`config.mk`:
```
export PLATFORM = asap7
export DESIGN_NAME = tmds_decoder_align
export DESIGN_NICKNAME = d
export VERILOG_FILES = /design/src/rtl/tmds_decoder_align.sv
export SDC_FILE = /design/constraint.sdc
export NUM_CORES = 1
export LEC_CHECK = 0
export CORE_MARGIN = 1
export CORE_UTILIZATION = 35
export CORNER = BC
export DETAILED_ROUTE_END_ITERATION = 7
export DONT_BUFFER_PORTS = 1
export HOLD_SLACK_MARGIN = 10.0
export SETUP_SLACK_MARGIN = 15.0
export SYNTH_ARGS = -nofsm -noshare
export SYNTH_HDL_FRONTEND = slang
export SYNTH_SLANG_ARGS = --single-unit
```
`constraint.sdc`:
```
# times in ps, capacitances in fF
create_clock -name clk_pixel -period 300 [get_ports clk_pixel]
set_input_delay 15 -clock clk_pixel [delete_from_list [all_inputs] [get_ports clk_pixel]]
set_output_delay 15 -clock clk_pixel [all_outputs]
set_load 3 [all_outputs]
```
`src/rtl/tmds_decoder_align.sv`:
```
// One TMDS receive channel: finds the word boundary from control-token runs, then decodes 10b words.
// Define TMDS_DISPARITY_CHECK_EN to add the running-disparity monitor output disp_err.
module tmds_decoder_align #(
    parameter int lock_count     = 8,
    parameter int search_timeout = 1024,
    parameter int offset_bits    = 4
) (
    input  logic                   clk_pixel,
    input  logic                   rstn,
    input  logic [9:0]             tmds_raw,
    input  logic                   realign,
    output logic [7:0]             data,
    output logic [1:0]             cd,
    output logic                   de,
    output logic                   locked,
    output logic [offset_bits-1:0] offset
`ifdef TMDS_DISPARITY_CHECK_EN
    ,
    output logic                   disp_err
`endif
);
    localparam int RUN_W  = $clog2(lock_count + 1);
    localparam int IDLE_W = $clog2(search_timeout);

    typedef enum logic {SEARCH, LOCKED} state_t;
    typedef struct packed {
        logic       ctl;
        logic [1:0] cd;
        logic [7:0] data;
    } word_t;

    state_t                 state_q, state_d;
    logic [RUN_W-1:0]       run_q, run_d;
    logic [IDLE_W-1:0]      idle_q, idle_d;
    logic [offset_bits-1:0] offset_d, offset_inc;
    logic [9:0]             raw_q, raw_qq, aligned;
    logic [19:0]            cat;
    logic [4:0]             sel;
    logic [7:0]             d;
    logic                   adv;
    word_t                  dw;

    always_ff @(posedge clk_pixel or negedge rstn) begin
        if (!rstn) begin
            raw_q  <= '0;
            raw_qq <= '0;
        end else begin
            raw_q  <= tmds_raw;
            raw_qq <= raw_q;
        end
    end

    // Older word sits in the low half, so bit 0 of cat is the earliest bit on the wire.
    assign cat     = {raw_q, raw_qq};
    assign sel     = 5'(offset);
    assign aligned = cat[sel +: 10];
    assign d       = aligned[9] ? ~aligned[7:0] : aligned[7:0];

    always_comb begin
        dw = '0;
        case (aligned)
            10'h354: begin dw.ctl = 1'b1; dw.cd = 2'b00; end
            10'h0AB: begin dw.ctl = 1'b1; dw.cd = 2'b01; end
            10'h154: begin dw.ctl = 1'b1; dw.cd = 2'b10; end
            10'h2AB: begin dw.ctl = 1'b1; dw.cd = 2'b11; end
            default: begin
                dw.data[0] = d[0];
                for (int i = 1; i < 8; i++)
                    dw.data[i] = aligned[8] ? (d[i] ^ d[i-1]) : ~(d[i] ^ d[i-1]);
            end
        endcase
    end

    assign offset_inc = (offset == offset_bits'(9)) ? '0 : offset + offset_bits'(1);

    always_comb begin
        state_d  = state_q;
        run_d    = run_q;
        idle_d   = idle_q;
        offset_d = offset;
        adv      = 1'b0;
        if (realign) begin
            state_d = SEARCH;
            run_d   = '0;
            idle_d  = '0;
            adv     = 1'b1;
        end else begin
            case (state_q)
                SEARCH: begin
                    if (dw.ctl) begin
                        idle_d = '0;
                        if (run_q == RUN_W'(lock_count - 1)) begin
                            state_d = LOCKED;
                            run_d   = '0;
                        end else begin
                            run_d = run_q + RUN_W'(1);
                        end
                    end else begin
                        run_d = '0;
                        if (idle_q == IDLE_W'(search_timeout - 1)) begin
                            idle_d = '0;
                            adv    = 1'b1;
                        end else begin
                            idle_d = idle_q + IDLE_W'(1);
                        end
                    end
                end
                default: begin
                    if (dw.ctl) begin
                        idle_d = '0;
                    end else if (idle_q == IDLE_W'(search_timeout - 1)) begin
                        state_d = SEARCH;
                        idle_d  = '0;
                        run_d   = '0;
                        adv     = 1'b1;
                    end else begin
                        idle_d = idle_q + IDLE_W'(1);
                    end
                end
            endcase
        end
        if (adv) offset_d = offset_inc;
    end

    always_ff @(posedge clk_pixel or negedge rstn) begin
        if (!rstn) begin
            state_q <= SEARCH;
            run_q   <= '0;
            idle_q  <= '0;
            offset  <= '0;
        end else begin
            state_q <= state_d;
            run_q   <= run_d;
            idle_q  <= idle_d;
            offset  <= offset_d;
        end
    end

    assign locked = (state_q == LOCKED);

    // Gated by the registered state: decode starts the cycle after locked rises.
    always_ff @(posedge clk_pixel or negedge rstn) begin
        if (!rstn) begin
            data <= '0;
            cd   <= '0;
            de   <= 1'b0;
        end else if (state_q == LOCKED) begin
            de   <= ~dw.ctl;
            data <= dw.data;
            if (dw.ctl) cd <= dw.cd;
        end else begin
            data <= '0;
            cd   <= '0;
            de   <= 1'b0;
        end
    end

`ifdef TMDS_DISPARITY_CHECK_EN
    logic [3:0]        ones;
    logic signed [5:0] delta, disp_sum;
    logic signed [4:0] disp_q, disp_next;
    logic              mag_err;

    always_comb begin
        ones = '0;
        for (int i = 0; i < 10; i++) ones = ones + 4'(aligned[i]);
    end

    assign delta    = $signed({1'b0, ones, 1'b0}) - 6'sd10;
    assign disp_sum = $signed({disp_q[4], disp_q}) + delta;
    assign mag_err  = (disp_sum > 6'sd8) || (disp_sum < -6'sd8);

    // Saturate rather than wrap so a long unbalanced run keeps reporting.
    always_comb begin
        if (disp_sum > 6'sd15)       disp_next = 5'sd15;
        else if (disp_sum < -6'sd16) disp_next = 5'b10000;
        else                         disp_next = disp_sum[4:0];
    end

    always_ff @(posedge clk_pixel or negedge rstn) begin
        if (!rstn) begin
            disp_q   <= '0;
            disp_err <= 1'b0;
        end else begin
            disp_q   <= dw.ctl ? 5'sd0 : disp_next;
            disp_err <= (state_q == LOCKED) && !dw.ctl && mag_err;
        end
    end
`endif
endmodule
```
==> key figures, run 1 <==
Routing
  – Post-Route WL: 830 microns
  – 1st-iter DRT viols: 39
  – Via-per-instance ratio: approximately 5.9
  – Total iterations of the first detailed-routing run: 4
  – Drt wl/cell: about 1.6 microns
  – Vias: between 3000 and 4000
  – DRC: 0
  – Post-DRT Antenna Nets: 0

STA
  – Fin Clk Skew: between 3 and 4 ps
  – Worst setup margin: -7.77 ps
  – Slew HR: approximately two fifths
  – Min cycle time layout: around 300 ps
  – Slew at the pin closest to its max-slew limit: 190 ps
  – RSZ-0062 raised after global routing: yes
  – Period utilisation layout: 103%
  – Final Max Tran Viols: 0
  – Hold_ws: 11.0 ps
  – Number of setup violations in the final report: 9
  – Hold Violations, Final: 0
  – Fmax: roughly 3200 MHz

Outcome
  – Failing checks: negative setup slack
  – Outcome: finished with violations

Worst hold path
  – Hold Crit Class: in2reg
  – Hold Path Sink: offset[1]
  – Worst Hold Launch: realign
  – Hold Path Stages: 4

Final layout
  – Layout cell share with drive strength beyond 1: about 45%
  – Antenna cells: 0
  – Syn-to-layout area delta: 30.3%
  – # fillers: about 580
  – Final Util: a little under half
  – Register area: between 15 and 20 sq um
  – Most frequent cells in the layout: 59 x BUFx2, 50 x DFFASRHQNx1, 50 x TIEHIx1
  – Commonest non-fill, non-tap cell in the layout: BUFx2
  – Area taken by multi-input logic gates: 22.0 sq um
  – Final nets: between 400 and 500

Synth
  – Ys Warns: 1
  – #FFs+latches synth: 50
  – Sequential area share after synthesis: 44.1%
  – Synthesized area per cell: 0.146 sq um
  – Cell area after synthesis: approximately 43 sq um
  – Cells after Synth: about 290
  – Synth Flop Type: DFFASRHQNx1
  – Unique cell type count in the Yosys netlist: 39
  – Ys async rst share: between 90% and 100%

Worst setup path
  – Crit. End Element: register
  – Register-to-register setup slack: -8 ps
  – Critical Path Source Type: register
  – Slowest cell on crit path: DFFASRHQNx1
  – Slowest stage delay, CP: between 50 and 60 ps
  – CP Max Fanout: 8
  – RR Endpoint: offset[0]
  – Path depth of the worst reg2reg path: 12
  – CP Data Arrival Time: 340 ps
  – CP cell instances: BUFx3 -> BUFx6f -> AND2x4 -> AOI21x1 -> AO32x1 -> OA21x2 -> AO21x1 -> OR5x1 -> NOR2x2 -> OA31x2 -> BUFx6f -> XNOR2x2
  – Crit Path Class: reg2reg
  – Crit path required time: about 330 ps
  – Reg-to-Reg Start: offset[1]
  – CP most frequent cell: BUFx6f

CTS
  – CTS buffer count: 5
  – CTS Sinks: 50
  – H-tree depth: 2
  – CTS root buffer: BUFx4
  – Bufs on Longest Clock Path: 2
  – Clk Latency, worst-skew pair: about 45 ps
  – TritonCTS clock tree: built
  – Clk pin slew, worst setup/hold paths: 24 ps

Global route
  – Largest net degree at the start of global routing: between 50 and 60
  – Vias in the first global route: 2791
  – Grt ovf: 0
  – All-Layer GR Usage: a little under 6%
  – First-pass GRT wire length: about 1.3 mm

Floorplanning
  – Die Wd: around 13 microns
  – Die Ht: about 13 microns
  – Die area: 171 sq um
  – Starting Density: between 30 and 40%
  – # IOs: 29
  – Core ar.: 119 sq um
  – Core Rows: 40

Placed design
  – I/O Buffers: 0
  – GPL Wtd Cong: around 0.55
  – HPWL after DPL: 577 microns

Run
  – Max cap viols: 0

Power
  – Power Dens Cells: 26200 nW/um^2
  – Static Leak: around 29 nW
  – Max VDD drop: between 10 and 15 mV
-- synth_stat cells, types with 4 or more instances --
library cell	count	area, sq um
AND2x2	30	2.62
AND3x1	22	1.92
AO21x1	14	1.22
AO221x1	5	0.729
AO22x1	11	1.44
AO32x1	5	0.583
AOI21x1	11	1.28
BUFx3	5	0.437
DFFASRHQNx1	50	19.0
INVx1	29	1.27
NAND2x1	26	2.27
NOR2x1	6	0.525
OA211x2	4	0.467
OA21x2	17	1.74
OR2x2	5	0.437
OR3x1	9	0.787
XNOR2x2	13	2.08
-- final cells by class --
class / instances / share of cell area (%)
multi-input cells: 199 / 39.3
flip-flops and latches: 50 / 33.9
repair buffers: 97 / 14.5
well taps: 80 / 4.17
tie cells: 50 / 3.91
inverters: 32 / 2.76
clock buffers: 6 / 1.22
clock inverters: 2 / 0.339
-- registers in the layout, indices dropped and copies added (netlist names) --
signal  cells
offset      4
idle_q     10
cd          2
raw_qq     10
raw_q      10
data        8
locked      1
de          1
run_q       4
-- logic make-up (layout without fill, tap and decap cells) --
group / Yosys count / in the layout / synth area share (%)
simple gates: 108 / 109 / 23.0
compound gates: 74 / 74 / 19.9
flops: 50 / 50 / 44.1
buf+inv: 45 / 137 / 6.82
xor+xnor: 16 / 16 / 6.01
other cells: 1 / 50 / 0.102
-- routing by layer --
| layer | up-vias | routed length [microns] | global-route usage (%) |
|---|---|---|---|
| M7 | - | 0 | 0 |
| M6 | 0 | 0 | 0 |
| M5 | 0 | 15 | 1.35 |
| M4 | 14 | 73 | 2.10 |
| M3 | 132 | 434 | 12.6 |
| M2 | 1691 | 307 | 12.6 |
| M1 | 1226 | - | - |
-- what timing repair did --
action / 4_1_cts / 5_1_grt
setup endpoints to repair: 29 / 29
hold buffers: 57 / 1
resized for setup: 8 / 16
setup buffers: 0 / 10
hold endpoints to repair: 78 / 4
pin swaps: 1 / 5
cloned: 1 / 3
-- through the flow --
step | TNS (ps) | setup WS [ps] | cells | area [sq um] | power (W)
2_1_floorplan | 0 | 9.66 | 343 | 45.2 | 0.00109
3_3_place_gp | -34.0 | -5.87 | 436 | 48.3 | 0.00121
3_5_place_dp | -60.6 | -6.51 | 436 | 48.3 | 0.00121
4_1_cts | -21.6 | -7.16 | 502 | 53.7 | 0.00139
5_1_grt | -137 | -13.3 | 516 | 56.0 | 0.00152
6_report | -44.8 | -7.77 | 516 | 56.0 | 0.00147
-- worst max-delay path, delay by kind of cell (launching register included) --
family / cells / cell delay, ps
xor+xnor: 1 / 20
flops: 1 / 51
buf+inv: 3 / 51
simple gates: 3 / 71
compound gates: 5 / 98
-- report_power, final --
part	switching, W	internal, W
Sequential	0.0000204	0.000195
Combinational	0.000468	0.000635
Clock	0.0000873	0.0000603
Total	0.000576	0.000891
-- worst max path at each step --
stage	cells past startpoint	start	slack [ps]	end
after floorplan	12	offset[1]	10	run_q[1]
after global placement	11	offset[1]	-6	run_q[1]
after detailed placement	11	offset[1]	-7	run_q[1]
after CTS	11	offset[1]	-7	run_q[1]
after global routing	12	offset[1]	-13	run_q[1]
final	12	offset[1]	-8	offset[0]
No activity file was read; power rests on OpenSTA's default activity.
==> run 2, diff against run 1 <==
--- a/config.mk
+++ b/config.mk
@@ -11,6 +11,7 @@
 export DETAILED_ROUTE_END_ITERATION = 7
 export DONT_BUFFER_PORTS = 1
 export HOLD_SLACK_MARGIN = 10.0
+export RECOVER_POWER = 25
 export SETUP_SLACK_MARGIN = 15.0
 export SYNTH_ARGS = -nofsm -noshare
 export SYNTH_HDL_FRONTEND = slang
==> constraint.sdc (replaced) <==
# times in ps, capacitances in fF
create_clock -name clk_pixel -period 305 [get_ports clk_pixel]
set_input_delay 15.25 -clock clk_pixel [delete_from_list [all_inputs] [get_ports clk_pixel]]
set_output_delay 15.25 -clock clk_pixel [all_outputs]
set_load 3 [all_outputs]
==> key figures, run 2 (synthesis results as in run 1) <==
Final layout
  – Final nets: 447 (-0.22%)
  – Final instance area: 55.3 sq um (-1.2%)
  – Syn-to-layout area delta: 28.7%
  – Layout cell share with drive strength beyond 1: 43.9% (-0.82 points)
  – Commonest non-fill, non-tap cell in the layout: BUFx2
  – Largest regs: idle_q: 10 flops, raw_q: 10 flops, raw_qq: 10 flops
  – Most frequent cells in the layout: 58 x BUFx2, 50 x DFFASRHQNx1, 50 x TIEHIx1
  – # fillers: 609 (+4.6%)
  – Antenna cells: 0 (unchanged)

Floorplanning
  – Die Ht: 13.1 microns (unchanged)
  – # IOs: 29 (unchanged)
  – Core Rows: 40 (unchanged)
  – Core ar.: 119 sq um (unchanged)
  – Die area: 171 sq um (unchanged)
  – Starting Density: 36.1% (unchanged)
  – Die Wd: 13.1 microns (unchanged)

Placed design
  – GPL Wtd Cong: 0.552 (-0.11%)
  – Pre-CTS WS: 5.12 ps (+11.6 ps)
  – I/O Buffers: 0 (unchanged)
  – Placed cell areas: 48.0 sq um (-0.72%)
  – HPWL after DPL: 571 microns (-1.0%)

CTS
  – CTS root buffer: BUFx4
  – Bufs on Longest Clock Path: 2 (unchanged)
  – Clk Latency, worst-skew pair: 45 ps (about the same)
  – Clk pin slew, worst setup/hold paths: 23 ps (about the same)
  – H-tree depth: 2 (unchanged)
  – CTS Sinks: 50 (unchanged)
  – TritonCTS clock tree: built
  – CTS buffer count: 5 (unchanged)

Worst setup path
  – Crit path launch: offset[1]
  – CP endpoint: run_q[1]
  – Critical Path Source Type: register
  – Crit path required time: 337 ps (+5 ps)
  – Crit. End Element: register
  – Path depth of the worst reg2reg path: 11 (-1)
  – CP Max Fanout: 6 (-2)
  – RR Endpoint: run_q[1]
  – CP Data Arrival Time: 335 ps (-4 ps)
  – Reg-to-Reg Start: offset[1]
  – Register-to-register setup slack: 2 ps (+9 ps)
  – Crit Path Class: reg2reg

Run
  – Max cap viols: 0 (unchanged)

STA
  – Number of setup violations in the final report: 0 (-9)
  – Fin Clk Skew: 3.55 ps (-0.0433 ps)
  – RSZ-0062 raised after global routing: yes
  – Min cycle time layout: 303 ps (-4.36 ps)
  – Fmax: 3300 MHz (+1.4%)
  – Setup TNS Final: 0 ps (+44.8 ps)
  – Worst setup margin: 1.59 ps (+9.36 ps)
  – Slew at the pin closest to its max-slew limit: 198 ps (+7.49 ps)
  – Slew HR: 38.2% (-2.3 points)
  – Final Max Tran Viols: 0 (unchanged)
  – Hold Violations, Final: 0 (unchanged)
  – Period utilisation layout: 99.5% (-3.1 points)

Global route
  – All-Layer GR Usage: 5.98% (+0.080 points)
  – Largest net degree at the start of global routing: 51 (unchanged)
  – Grt ovf: 0 (unchanged)
  – First-pass GRT wire length: 1.31 mm (+1.9%)
  – Vias in the first global route: 2864 (+2.6%)

Routing
  – Drt wl/cell: 1.57 microns (-2.5%)
  – Post-Route WL: 808 microns (-2.7%)
  – Post-DRT Antenna Nets: 0 (unchanged)
  – Via-per-instance ratio: 5.98 (+0.78%)
  – Vias: 3081 (+0.59%)
  – DRC: 0 (unchanged)
  – 1st-iter DRT viols: 34 (-13%)
  – Total iterations of the first detailed-routing run: 4 (unchanged)

Worst hold path
  – Hold Crit Class: in2async

Power
  – Max VDD drop: 14.0 mV (-2.6%)
  – Static Leak: 28.4 nW (-2.0%)
  – Final Power: 0.00144 W (-2.0%)
  – Power Dens Cells: 26000 nW/um^2 (-0.83%)

Outcome
  – Outcome: finished, final reports clean
-- run 2: power breakdown --
group / switching [W] / internal, W / total, W / leakage [nW]
combinational: 0.000456 / 0.000635 / 0.00109 / 22.4
clock: 0.0000876 / 0.0000495 / 0.000137 / 0.587
sequential: 0.0000179 / 0.000192 / 0.000209 / 5.46
-- run 2: per-stage QoR --
| stage | hold slack, ps | utilization (%) | cells |
|---|---|---|---|
| detailed placement | 1.20 | 40.3 | 432 |
| floorplan | -1.65 | - | 343 |
| finish | 12.6 | 46.5 | 515 |
| CTS | 11.2 | 45.7 | 509 |
| global placement | 3.27 | 40.3 | 432 |
| global route | 12.1 | 46.5 | 515 |
-- run 2: cell type report --
| class | instances | area [sq um] | area share, % |
|---|---|---|---|
| Inverter | 32 | 1.50 | 2.72 |
| Sequential cell | 50 | 19.0 | 34.3 |
| Tie cell | 50 | 2.19 | 3.95 |
| Tap cell | 80 | 2.33 | 4.22 |
| Timing Repair Buffer | 97 | 8.12 | 14.7 |
| Clock inverter | 2 | 0.204 | 0.369 |
| Clock buffer | 6 | 0.583 | 1.05 |
| Multi-Input combinational cell | 198 | 21.4 | 38.7 |
-- run 2: timing repair --
| item | CTS | global route |
|---|---|---|
| cloned | 3 | 0 |
| pin swaps | 10 | 5 |
| hold buffers | 56 | 1 |
| resized for setup | 14 | 7 |
| setup buffers | 10 | 5 |
| hold endpoints to repair | 77 | 8 |
| endpoints found under the setup margin | 17 | 28 |
-- run 2: routing by layer --
metal	global-route usage (%)	vias to the layer above	routed length, microns
M4	1.86	21	57
M5	1.52	0	20
M1	-	1222	-
M2	12.9	1709	314
M6	0	0	0
M3	12.8	129	415
M7	0	-	0
-- run 2: worst min path at each step --
stage	end	cells past startpoint	slack, ps	start
6_report	data[1]	3	13	rstn
5_1_grt	raw_q[4]	5	12	tmds_raw[4]
4_1_cts	offset[1]	4	11	realign
3_5_place_dp	data[1]	0	1	rstn
3_3_place_gp	data[2]	0	3	rstn
2_1_floorplan	cd[0]	0	-2	rstn
-- run 2: worst max-delay path, stage by stage, from the launching register on --
cell and delay [ps]:
DFFASRHQNx1 48, BUFx6f 19, BUFx6f 15, OA21x2 18, AO22x1 18, AO221x1 24
AO221x1 27, OR5x1 41, NOR2x2 13, OA31x2 28, AO22x1 20, AO21x2 15
==> run 3, diff against run 2 <==
--- a/config.mk
+++ b/config.mk
@@ -8,8 +8,10 @@
 export CORE_MARGIN = 1
 export CORE_UTILIZATION = 35
 export CORNER = BC
+export CTS_BUF_LIST = BUFx8_ASAP7_75t_R
 export DETAILED_ROUTE_END_ITERATION = 7
 export DONT_BUFFER_PORTS = 1
+export GPL_TIMING_DRIVEN = 0
 export HOLD_SLACK_MARGIN = 10.0
 export RECOVER_POWER = 25
 export SETUP_SLACK_MARGIN = 15.0
==> key figures, run 3 (synthesis results as in run 1) <==
Worst setup path
  – Critical Path Source Type: register
  – RR Endpoint: run_q[1]
  – CP most frequent cell: AND3x1
  – Slowest cell on crit path: DFFASRHQNx1
  – Slowest stage delay, CP: 43 ps (-5 ps)
  – Crit path required time: 329 ps (-8 ps)
  – Register-to-register setup slack: -2 ps (-4 ps)
  – Crit Path Class: reg2reg
  – Crit path launch: offset[1]
  – CP Max Fanout: 8 (+2)
  – CP cell instances: BUFx6f -> BUFx4f -> OA21x2 -> AND3x1 -> OR4x1 -> AOI221x1 -> AND5x2 -> AND3x1 -> OA31x2 -> AO22x1 -> AO21x2
  – Buf/Inv on CP: 2 (unchanged)
  – CP top delay family: compound AO/OA/AOI/OAI gates
  – Crit. End Element: register
  – CP Data Arrival Time: 331 ps (-4 ps)
  – Reg-to-Reg Start: offset[1]
  – Path depth of the worst reg2reg path: 11 (unchanged)

STA
  – Final Max Tran Viols: 0 (unchanged)
  – Hold Violations, Final: 0 (unchanged)
  – Min cycle time layout: 307 ps (+3.52 ps)
  – RSZ-0062 raised after global routing: yes
  – Slew at the pin closest to its max-slew limit: 165 ps (-32.4 ps)
  – Worst setup margin: -1.93 ps (-3.52 ps)
  – Fmax: 3260 MHz (-1.1%)
  – Number of setup violations in the final report: 2 (+2)
  – Slew HR: 48.3% (+10 points)
  – Fin Clk Skew: 2.56 ps (-0.990 ps)
  – Hold_ws: 10.7 ps (-1.88 ps)
  – Period utilisation layout: 101% (+1.2 points)
  – Setup TNS Final: -2.73 ps (-2.73 ps)

Floorplanning
  – Core Rows: 40 (unchanged)
  – Starting Density: 36.1% (unchanged)
  – Die area: 171 sq um (unchanged)
  – Core ar.: 119 sq um (unchanged)
  – # IOs: 29 (unchanged)
  – Die Ht: 13.1 microns (unchanged)
  – Die Wd: 13.1 microns (unchanged)

Final layout
  – Most frequent cells in the layout: 55 x BUFx2, 50 x DFFASRHQNx1, 50 x TIEHIx1
  – Commonest non-fill, non-tap cell in the layout: BUFx2
  – Final nets: 433 (-3.1%)
  – Largest regs: idle_q: 10 flops, raw_q: 10 flops, raw_qq: 10 flops
  – Layout cell share with drive strength beyond 1: 42.9% (-1.1 points)
  – Antenna cells: 0 (unchanged)
  – # fillers: 635 (+4.3%)
  – Syn-to-layout area delta: 28.6%
  – Final instance area: 55.2 sq um (-0.13%)

CTS
  – CTS Sinks: 50 (unchanged)
  – CTS root buffer: BUFx8
  – Clk Latency, worst-skew pair: 38 ps (-7 ps)
  – Bufs on Longest Clock Path: 2 (unchanged)
  – H-tree depth: 2 (unchanged)
  – Clk pin slew, worst setup/hold paths: 15 ps (-8 ps)
  – TritonCTS clock tree: built
  – CTS buffer count: 5 (unchanged)

Power
  – Static Leak: 28.8 nW (+1.2%)
  – Max VDD drop: 11.7 mV (-16%)
  – Power Dens Cells: 26400 nW/um^2 (+1.8%)

Placed design
  – HPWL after DPL: 589 microns (+3.1%)
  – Pre-CTS WS: -5.64 ps (-10.8 ps)
  – I/O Buffers: 0 (unchanged)
  – GPL Wtd Cong: 0.563 (+2.0%)
  – Placed cell areas: 47.5 sq um (-0.94%)

Routing
  – Via-per-instance ratio: 5.96 (-0.41%)
  – Total iterations of the first detailed-routing run: 4 (unchanged)
  – Routed M4 length: 52 microns (-8.8%)
  – WL M3: 435 microns (+4.8%)
  – Drt wl/cell: 1.65 microns (+4.9%)
  – Post-Route WL: 823 microns (+1.9%)
  – Vias: 2979 (-3.3%)
  – DRC: 0 (unchanged)
  – 1st-iter DRT viols: 24 (-29%)
  – Post-DRT Antenna Nets: 0 (unchanged)
  – WL M2: 316 microns (+0.64%)

Global route
  – Largest net degree at the start of global routing: 51 (unchanged)
  – Vias in the first global route: 2802 (-2.2%)
  – First-pass GRT wire length: 1.30 mm (-1.3%)
  – All-Layer GR Usage: 5.97% (-0.0079 points)
  – Grt ovf: 0 (unchanged)

Outcome
  – Outcome: finished with violations
  – Failing checks: negative setup slack

Worst hold path
  – Hold Path Sink: raw_q[0]
  – Worst Hold Launch: tmds_raw[0]
  – Hold Path Stages: 4
  – Hold Crit Class: in2reg

Run
  – Max cap viols: 0 (unchanged)
## run 3: cell types whose count changed in the layout (fill, tap and decap cells not counted), sizes merged
cell  previous run  this run
BUF            103        88
## run 3: how the worst max path moves through the flow
stage	endpoint	slack, ps	depth (start not counted)
final	run_q[1]	-2	11
after global routing	run_q[1]	-9	11
after CTS	run_q[1]	-0.6	12
after detailed placement	offset[2]	-6	12
after global placement	run_q[1]	-5	12
after floorplan	run_q[1]	15	12
## run 3: where the power goes
group,internal (W),switching [W],total [W]
Clock,0.0000790,0.0000829,0.000162
Sequential,0.000193,0.0000139,0.000207
Combinational,0.000607,0.000485,0.00109
Total,0.000879,0.000582,0.00146
## run 3: repair_timing
action | 4_1_cts | 5_1_grt
endpoints found under the hold margin | 63 | 3
hold buffers | 50 | 2
gates cloned | 1 | 3
setup buffers | 7 | 7
pin swaps | 8 | 14
endpoints found under the setup margin | 27 | 28
gates resized for setup | 5 | 20
## run 3: per-layer routing
metal  track usage [%]  vias up  part of all wire (%)
M4                2.12       21                   6.3
M6                   0        0                     0
M2                12.5     1668                    38
M7                   0        -                     0
M3                12.9       97                    53
M5                1.52        0                   2.1
M1                   -     1193                     -
## run 3: per-stage QoR
stage	std cells	total power (W)	util, %
global route	500	0.00151	46.4
CTS	488	0.00137	44.6
detailed placement	423	0.00114	40.0
floorplan	343	0.00107	-
finish	500	0.00146	46.4
global placement	423	0.00114	40.0
## run 3: final cells by class
cell class | count | area, sq um | share of cell area, %
Buffer | 13 | 1.79 | 3.25
Clock buffer | 5 | 0.875 | 1.58
Clock inverter | 2 | 0.175 | 0.317
Inverter | 32 | 1.49 | 2.69
Multi-Input combinational cell | 198 | 21.9 | 39.7
Sequential cell | 50 | 19.0 | 34.3
Tap cell | 80 | 2.33 | 4.22
Tie cell | 50 | 2.19 | 3.96
Timing Repair Buffer | 70 | 5.51 | 9.98
## run 3: worst reg2reg max path, delay by kind of cell, from the launching register on
family	cells	stage delay, ps
buffers and inverters	2	40
AND/OR/NAND/NOR	4	103
flip-flops	1	43
AO/OA/AOI/OAI	5	108
